[src/rtl/dmem_store_unit_pkg.sv]
// Shared definitions for the MEM-stage data-memory unit and its store buffer.
package dmem_store_unit_pkg;

    localparam int WIDTH          = 32;
    localparam int MEM_ADDR_WIDTH = 7;
    localparam int MEM_CTRL_WIDTH = 2;
    localparam int SB_DEPTH       = 4;

    // Bit positions inside the CPU's mem_ctrl bus
    localparam int MEM_WRITE_BIT = 1;
    localparam int MEM_READ_BIT  = 0;

endpackage

[src/rtl/dmem_store_unit_store_buffer.sv]
// Circular FIFO of pending stores with a youngest-match lookup used for
// load forwarding. Head/tail wrap modulo DEPTH; occupancy is tracked separately.
module dmem_store_unit_store_buffer #(
    parameter int DEPTH = 4,
    parameter int AW    = 7,
    parameter int DW    = 32,
    localparam int PTR_W = $clog2(DEPTH),
    localparam int CNT_W = $clog2(DEPTH + 1)
) (
    input  logic             clk,
    input  logic             rst_n,
    input  logic             push,
    input  logic [AW-1:0]    push_addr,
    input  logic [DW-1:0]    push_data,
    input  logic             pop,
    output logic [AW-1:0]    head_addr,
    output logic [DW-1:0]    head_data,
    input  logic [AW-1:0]    lookup_addr,
    output logic             hit,
    output logic [DW-1:0]    hit_data,
    output logic [CNT_W-1:0] count,
    output logic             full
);

    logic [AW-1:0]    addr_q [DEPTH];
    logic [DW-1:0]    data_q [DEPTH];
    logic [PTR_W-1:0] head_q;
    logic [PTR_W-1:0] tail_q;
    logic [CNT_W-1:0] count_q;
    logic [PTR_W-1:0] idx;

    always_ff @(posedge clk or negedge rst_n) begin
        if (!rst_n) begin
            head_q  <= '0;
            tail_q  <= '0;
            count_q <= '0;
        end else begin
            if (push) tail_q <= tail_q + 1'b1;
            if (pop)  head_q <= head_q + 1'b1;
            case ({push, pop})
                2'b10:   count_q <= count_q + 1'b1;
                2'b01:   count_q <= count_q - 1'b1;
                default: count_q <= count_q;
            endcase
        end
    end

    // NOTE: entry storage is deliberately left out of reset; validity comes
    // from head/count alone, so clearing the payload would only add reset fan-out.
    always_ff @(posedge clk) begin
        if (push) begin
            addr_q[tail_q] <= push_addr;
            data_q[tail_q] <= push_data;
        end
    end

    // Scan oldest to youngest so the last match (the youngest) wins.
    // NOTE: every output of this block gets a default first so no path
    // leaves it holding a stale value, which would otherwise infer a latch.
    always_comb begin
        hit      = 1'b0;
        hit_data = '0;
        idx      = '0;
        for (int i = 0; i < DEPTH; i++) begin
            idx = head_q + PTR_W'(i);
            if (CNT_W'(i) < count_q && addr_q[idx] == lookup_addr) begin
                hit      = 1'b1;
                hit_data = data_q[idx];
            end
        end
    end

    assign head_addr = addr_q[head_q];
    assign head_data = data_q[head_q];
    assign count     = count_q;
    assign full      = (count_q == CNT_W'(DEPTH));

endmodule

[src/rtl/dmem_store_unit.sv]
// MEM-stage data memory: 128-word array fed through a store buffer, with
// same-cycle load forwarding. Define DMEM_DBG_PORT_EN for the debug/DMA write port.
module dmem_store_unit #(
    parameter int SB_DEPTH       = dmem_store_unit_pkg::SB_DEPTH,
    parameter int WIDTH          = dmem_store_unit_pkg::WIDTH,
    parameter int MEM_ADDR_WIDTH = dmem_store_unit_pkg::MEM_ADDR_WIDTH
) (
    input  logic                            clk_i,
    input  logic                            rst_n_i,
    input  logic [1:0]                      mem_ctrl_i,
    input  logic [WIDTH-1:0]                addr_i,
    input  logic [WIDTH-1:0]                wdata_i,
    output logic [WIDTH-1:0]                rdata_o,
`ifdef DMEM_DBG_PORT_EN
    input  logic                            dbg_we_i,
    input  logic [MEM_ADDR_WIDTH-1:0]       dbg_addr_i,
    input  logic [WIDTH-1:0]                dbg_wdata_i,
`endif
    output logic [$clog2(SB_DEPTH+1)-1:0]   sb_count_o,
    output logic                            sb_full_o,
    output logic                            overflow_o
);

    import dmem_store_unit_pkg::*;

    localparam int AW = MEM_ADDR_WIDTH;

    logic [WIDTH-1:0] mem [2**AW];

    logic             dbg_we;
    logic [AW-1:0]    dbg_addr;
    logic [WIDTH-1:0] dbg_wdata;
    logic             store, drain, accept, hit, full;
    logic [AW-1:0]    head_addr;
    logic [WIDTH-1:0] head_data, hit_data;
    logic             unused_bits;

`ifdef DMEM_DBG_PORT_EN
    assign dbg_we    = dbg_we_i;
    assign dbg_addr  = dbg_addr_i;
    assign dbg_wdata = dbg_wdata_i;
`else
    assign dbg_we    = 1'b0;
    assign dbg_addr  = '0;
    assign dbg_wdata = '0;
`endif

    // Debug owns the array port; otherwise the head drains whenever present.
    assign store  = mem_ctrl_i[MEM_WRITE_BIT];
    assign drain  = (sb_count_o != '0) && !dbg_we;
    assign accept = store && (!full || drain);

    dmem_store_unit_store_buffer #(
        .DEPTH (SB_DEPTH),
        .AW    (AW),
        .DW    (WIDTH)
    ) u_store_buffer (
        .clk         (clk_i),
        .rst_n       (rst_n_i),
        .push        (accept),
        .push_addr   (addr_i[AW-1:0]),
        .push_data   (wdata_i),
        .pop         (drain),
        .head_addr   (head_addr),
        .head_data   (head_data),
        .lookup_addr (addr_i[AW-1:0]),
        .hit         (hit),
        .hit_data    (hit_data),
        .count       (sb_count_o),
        .full        (full)
    );

    // NOTE: sequential state always uses non-blocking assignment so every
    // register samples pre-edge values regardless of block ordering.
    always_ff @(posedge clk_i) begin
        if (dbg_we)
            mem[dbg_addr] <= dbg_wdata;
        else if (drain)
            mem[head_addr] <= head_data;
    end

    // Pending entries shadow the array, including the one draining this edge.
    assign rdata_o   = hit ? hit_data : mem[addr_i[AW-1:0]];
    assign sb_full_o = full;

`ifdef DMEM_DBG_PORT_EN
    logic overflow_q;

    always_ff @(posedge clk_i or negedge rst_n_i) begin
        if (!rst_n_i)
            overflow_q <= 1'b0;
        else if (store && full && !drain)
            overflow_q <= 1'b1;
    end

    assign overflow_o = overflow_q;
`else
    assign overflow_o = 1'b0;
`endif

    // Loads never stall and upper address bits are ignored by design.
    assign unused_bits = ^{addr_i[WIDTH-1:AW], mem_ctrl_i[MEM_READ_BIT]};

endmodule

[config.mk]
export PLATFORM = ihp-sg13g2
export DESIGN_NAME = dmem_store_unit
export DESIGN_NICKNAME = d
export VERILOG_FILES = /design/src/rtl/dmem_store_unit_pkg.sv /design/src/rtl/dmem_store_unit_store_buffer.sv /design/src/rtl/dmem_store_unit.sv
export SDC_FILE = /design/constraint.sdc
export NUM_CORES = 2
export LEC_CHECK = 0
export BUFFER_PORTS_ARGS = -buffer_cell sg13g2_buf_4
export CELL_PAD_IN_SITES_DETAIL_PLACEMENT = 0
export CELL_PAD_IN_SITES_GLOBAL_PLACEMENT = 1
export CORE_ASPECT_RATIO = 0.6
export CORE_MARGIN = 20
export CORE_UTILIZATION = 53
export CTS_CLUSTER_SIZE = 6
export DETAILED_ROUTE_END_ITERATION = 8
export PLACE_DENSITY = 0.79
export SLEW_MARGIN = 0
export SYNTH_ARGS = -nofsm -noshare
export SYNTH_HDL_FRONTEND = slang
export SYNTH_MEMORY_MAX_BITS = 65536
export SYNTH_SLANG_ARGS = --single-unit
[constraint.sdc]
create_clock -name clk_i -period 2.6 [get_ports clk_i]
set_input_delay 0.52 -clock clk_i [delete_from_list [all_inputs] [get_ports clk_i]]
set_output_delay 0.52 -clock clk_i [all_outputs]
set_load 0.02 [all_outputs]
==> reports/summary.json <==
{
  "result_of_the_run": {"value": "complete, but fails checks"},
  "violated_checks": {"value": "fanout limit, setup timing"},
  "coreArea": {"value": 692000, "unit": "sq um"},
  "path_common_cell": {"value": "buf_4"},
  "cp.required": {"value": 2.08, "unit": "ns"},
  "tightestPinTransition": {"value": 0.851, "unit": "ns"},
  "peakVddDrop": {"value": 51500, "unit": "uV"},
  "synthFlopType": {"value": "dfrbpq_1"},
  "globalRouteTotalUtil": {"value": 15.0, "unit": "%"},
  "slew_hr": {"value": 66.1, "unit": "%"},
  "final.fill_count": {"value": 30720},
  "clockPowerShare": {"value": 27.8, "unit": "%"},
  "multiInputGateArea": {"value": 133000, "unit": "sq um"},
  "tritoncts": {"value": "done"},
  "worst_setup_path_start_kind": {"value": "input port"},
  "layout.core_utilization": {"value": 66.9, "unit": "%"},
  "highest_clock_rate": {"value": 0.274, "unit": "GHz"},
  "clkSinkCount": {"value": 4259},
  "gr_overflow_total": {"value": 0},
  "drt_iter0_markers": {"value": 8932},
  "ios": {"value": 105},
  "final_hold_viol_count": {"value": 0},
  "syn_area_per_cell": {"value": 21.1, "unit": "sq um"},
  "number_of_antenna_violations_at_the_first_check_in_global_routing": {"value": 22},
  "post_route_cells_drive_above_1_share": {"value": 12.0, "unit": "%"},
  "post_drt_wl_per_cell": {"value": 37.7, "unit": "microns"},
  "area.sequential": {"value": 209000, "unit": "sq um"},
  "largest_net_degree_at_the_start_of_global_routing": {"value": 17},
  "synth-seq-area-share": {"value": 56.6, "unit": "%"},
  "crit_path_cells": {"value": "buf_16, buf_1, buf_1, buf_4, buf_2, buf_4, mux4_1, o21ai_1, buf_2, a22oi_1, nand3_1, nand3_1, nand4_1, buf_4, a221oi_1, buf_4"},
  "vias_per_cell": {"value": 6.11},
  "finalWirelength": {"value": 936, "unit": "mm"},
  "timing.critical_path.buf_inv": {"value": 9},
  "drc_errors": {"value": 0},
  "via_count_of_the_first_global_routing_pass": {"value": 153875},
  "fin_total_pwr": {"value": 264, "unit": "mW"},
  "nets": {"value": 24799},
  "die_area": {"value": 766000, "unit": "sq um"},
  "drv_cap": {"value": 0},
  "place.detailed.hpwl": {"value": 737, "unit": "mm"},
  "switchingPower": {"value": 69.8, "unit": "mW"},
  "std_cell_rows": {"value": 170},
  "die_w": {"value": 1.12, "unit": "mm"},
  "drv_fanout": {"value": 13},
  "cts.path.max_buffers": {"value": 4},
  "critical_path.top_delay_family": {"value": "buffers and inverters"},
  "detail_route.first_pass.iterations": {"value": 5},
  "yosysWarningCount": {"value": 1},
  "yosysTopAreaCell": {"value": "dfrbpq_1"},
  "power.share.switching": {"value": 26.4, "unit": "%"},
  "detail-route-antenna-nets": {"value": 0},
  "initial_utilization": {"value": 53.3, "unit": "%"},
  "critical_path.max_fanout": {"value": 7},
  "synth.distinct_cells": {"value": 36},
  "post-synth-top-area-fraction": {"value": 56.6, "unit": "%"},
  "p_int": {"value": 194, "unit": "mW"},
  "minimum_setup_slack_in_the_final_design": {"value": -1.06, "unit": "ns"},
  "hold_class": {"value": "reg2reg"},
  "dieHeight": {"value": 686, "unit": "microns"},
  "placement.io_buffers": {"value": 77},
  "detailroute.via_count": {"value": 151630},
  "p_leak": {"value": 18000, "unit": "nW"},
  "synth.most_common_cell": {"value": "nand2_1"},
  "setup_repair_after_global_routing_missed_its_margin": {"value": "yes"},
  "synth_seq_cells": {"value": 4259},
  "share_seq_of_total_power": {"value": 48.6, "unit": "%"},
  "critical_path_class": {"value": "in2out"},
  "cellPowerDensity": {"value": 571, "unit": "nW/um^2"},
  "h_tree_lvl_count": {"value": 7},
  "timing.critical_path.arrival": {"value": 3.14, "unit": "ns"},
  "clock_tree.root_cell": {"value": "buf_16"},
  "clk_latency": {"value": 0.55, "unit": "ns"},
  "first_pass_grt_wire_length": {"value": 1310, "unit": "mm"},
  "cpMaxStageDelayCell": {"value": "nand4_1"},
  "synth_area_leaders": {"value": "dfrbpq_1 57%, mux4_1 12%, o21ai_1 11%"},
  "area_growth_syn_to_layout": {"value": 25.6, "unit": "%"},
  "post_synth_inst_count": {"value": 17480},
  "final_min_period": {"value": 3.66, "unit": "ns"},
  "post_synth_instance_area": {"value": 369000, "unit": "sq um"},
  "top_cell_types_by_occurrence_after_synthesis": {"value": "4348 x nand2_1, 4302 x o21ai_1, 4259 x dfrbpq_1"},
  "fin_crit_sh": {"value": 141, "unit": "%"},
  "globalplace.congestion": {"value": 0.526},
  "critical_path.endpoint_type": {"value": "primary output"},
  "clock_transition_at_the_register_clock_pins_on_the_worst_setup_and_hold_paths_after_cts": {"value": 0.02, "unit": "ns"},
  "finalMaxSlewViolations": {"value": 0},
  "share_comb_of_total_power": {"value": 23.7, "unit": "%"},
  "number_of_buffers_created_by_cts": {"value": 847},
  "setup-violations-final": {"value": 32},
  "cpPeakStageDelay": {"value": 0.43, "unit": "ns"},
  "timing.clock.skew": {"value": 0.0370, "unit": "ns"},
  "num_tap_cells": {"value": 0}
}
==> placed cells by master (no fill, tap or decap), types with 120 or more instances in the layout <==
| cell | instances |
|---|---|
| buf_16 | 1029 |
| buf_2 | 689 |
| buf_4 | 534 |
| mux2_1 | 417 |
| a22oi_1 | 124 |
| a21oi_1 | 120 |
| dfrbpq_1 | 4253 |
| o21ai_1 | 4302 |
| buf_8 | 559 |
| mux4_1 | 1173 |
| nor2_1 | 170 |
| tiehi | 4252 |
| buf_1 | 2173 |
| nand2_1 | 4309 |
==> cell type report <==
type	count	area share, %
clock buffer	905	8.86
multi-input combinational	11235	28.7
antenna	28	0.0329
timing repair buffer	4113	10.6
sequential	4259	45.1
inverter	22	0.0294
clock inverter	1	0.00118
tie	4253	6.66
==> power groups by stage <==
stage	Clock (mW)	Combinational [mW]	Sequential [mW]
floorplan	0	37.0	125
CTS	73.0	61.1	128
global placement	0	58.9	128
global route	75.6	67.4	130
finish	73.4	62.5	128
detailed placement	0	60.0	129
==> through the flow <==
stage / setup TNS [ns] / cell area (sq um) / setup WS [ns] / std cells / hold WS [ns]
after floorplan: 0 / 400000 / 0.163 / 21731 / 0.260
after global placement: -71.67 / 416000 / -1.74 / 23645 / 0.270
after detailed placement: -85.72 / 416000 / -1.70 / 23655 / 0.275
after CTS: -32.32 / 461000 / -1.16 / 24684 / 0.204
after global routing: -35.02 / 463000 / -1.22 / 24789 / 0.276
final: -27.08 / 463000 / -1.06 / 24816 / 0.279
==> logic make-up after synthesis <==
logic type	after synthesis	synth area share, %
AND/OR/NAND/NOR	4969	10.1
AO/OA/AOI/OAI	4633	11.6
other	2	0.00394
multiplexers	1596	14.2
buffers and inverters	1984	7.46
flip-flops	4259	56.6
XOR/XNOR	37	0.146
==> layer usage <==
| metal | vias up | routed length [microns] | part of all wire (%) | track usage (%) |
|---|---|---|---|---|
| Metal4 | 246 | 35100 | 3.8 | 0.584 |
| Metal2 | 71606 | 408000 | 44 | 30.0 |
| Metal3 | 3732 | 484000 | 52 | 28.9 |
| Metal1 | 76046 | - | - | - |
| Metal5 | - | 9070 | 0.97 | 0.388 |
==> state kept, by name, summed over array words and instances, names as in the netlist <==
name	cells
u_store_buffer.data_q	128
u_store_buffer.addr_q	28
u_store_buffer.tail_q	2
mem	4096
u_store_buffer.count	3
u_store_buffer.head_q	2
==> worst paths after layout <==
check                                           end  slack, ns                startpoint  cells past startpoint
setup / recovery                        rdata_o[27]      -1.06                 addr_i[2]                     16
hold / removal                           mem[59][6]       0.28                mem[59][6]                      2
setup reg to reg                        mem[122][9]       0.09  u_store_buffer.head_q[1]                     11
min in group asynchronous  u_store_buffer.head_q[1]       0.58                   rst_n_i                      2
max in group asynchronous  u_store_buffer.tail_q[0]       1.99                   rst_n_i                      2
hold reg to reg                          mem[59][6]       0.28                mem[59][6]                      2
==> repair_timing <==
action | CTS | global route
pin swaps | 116 | 118
gates resized for setup | 339 | 225
endpoints found under the hold margin | 140 | 0
setup buffers | 112 | 128
endpoints found under the setup margin | 1259 | 970
hold buffers | 34 | 0
gates cloned | 0 | 0
==> tightest hold or removal path, cell delays in order, from the launching register on <==
cell,delay [ns]
dfrbpq_1,0.17
nand2_1,0.04
o21ai_1,0.04
No activity file was read; power rests on OpenSTA's default activity.
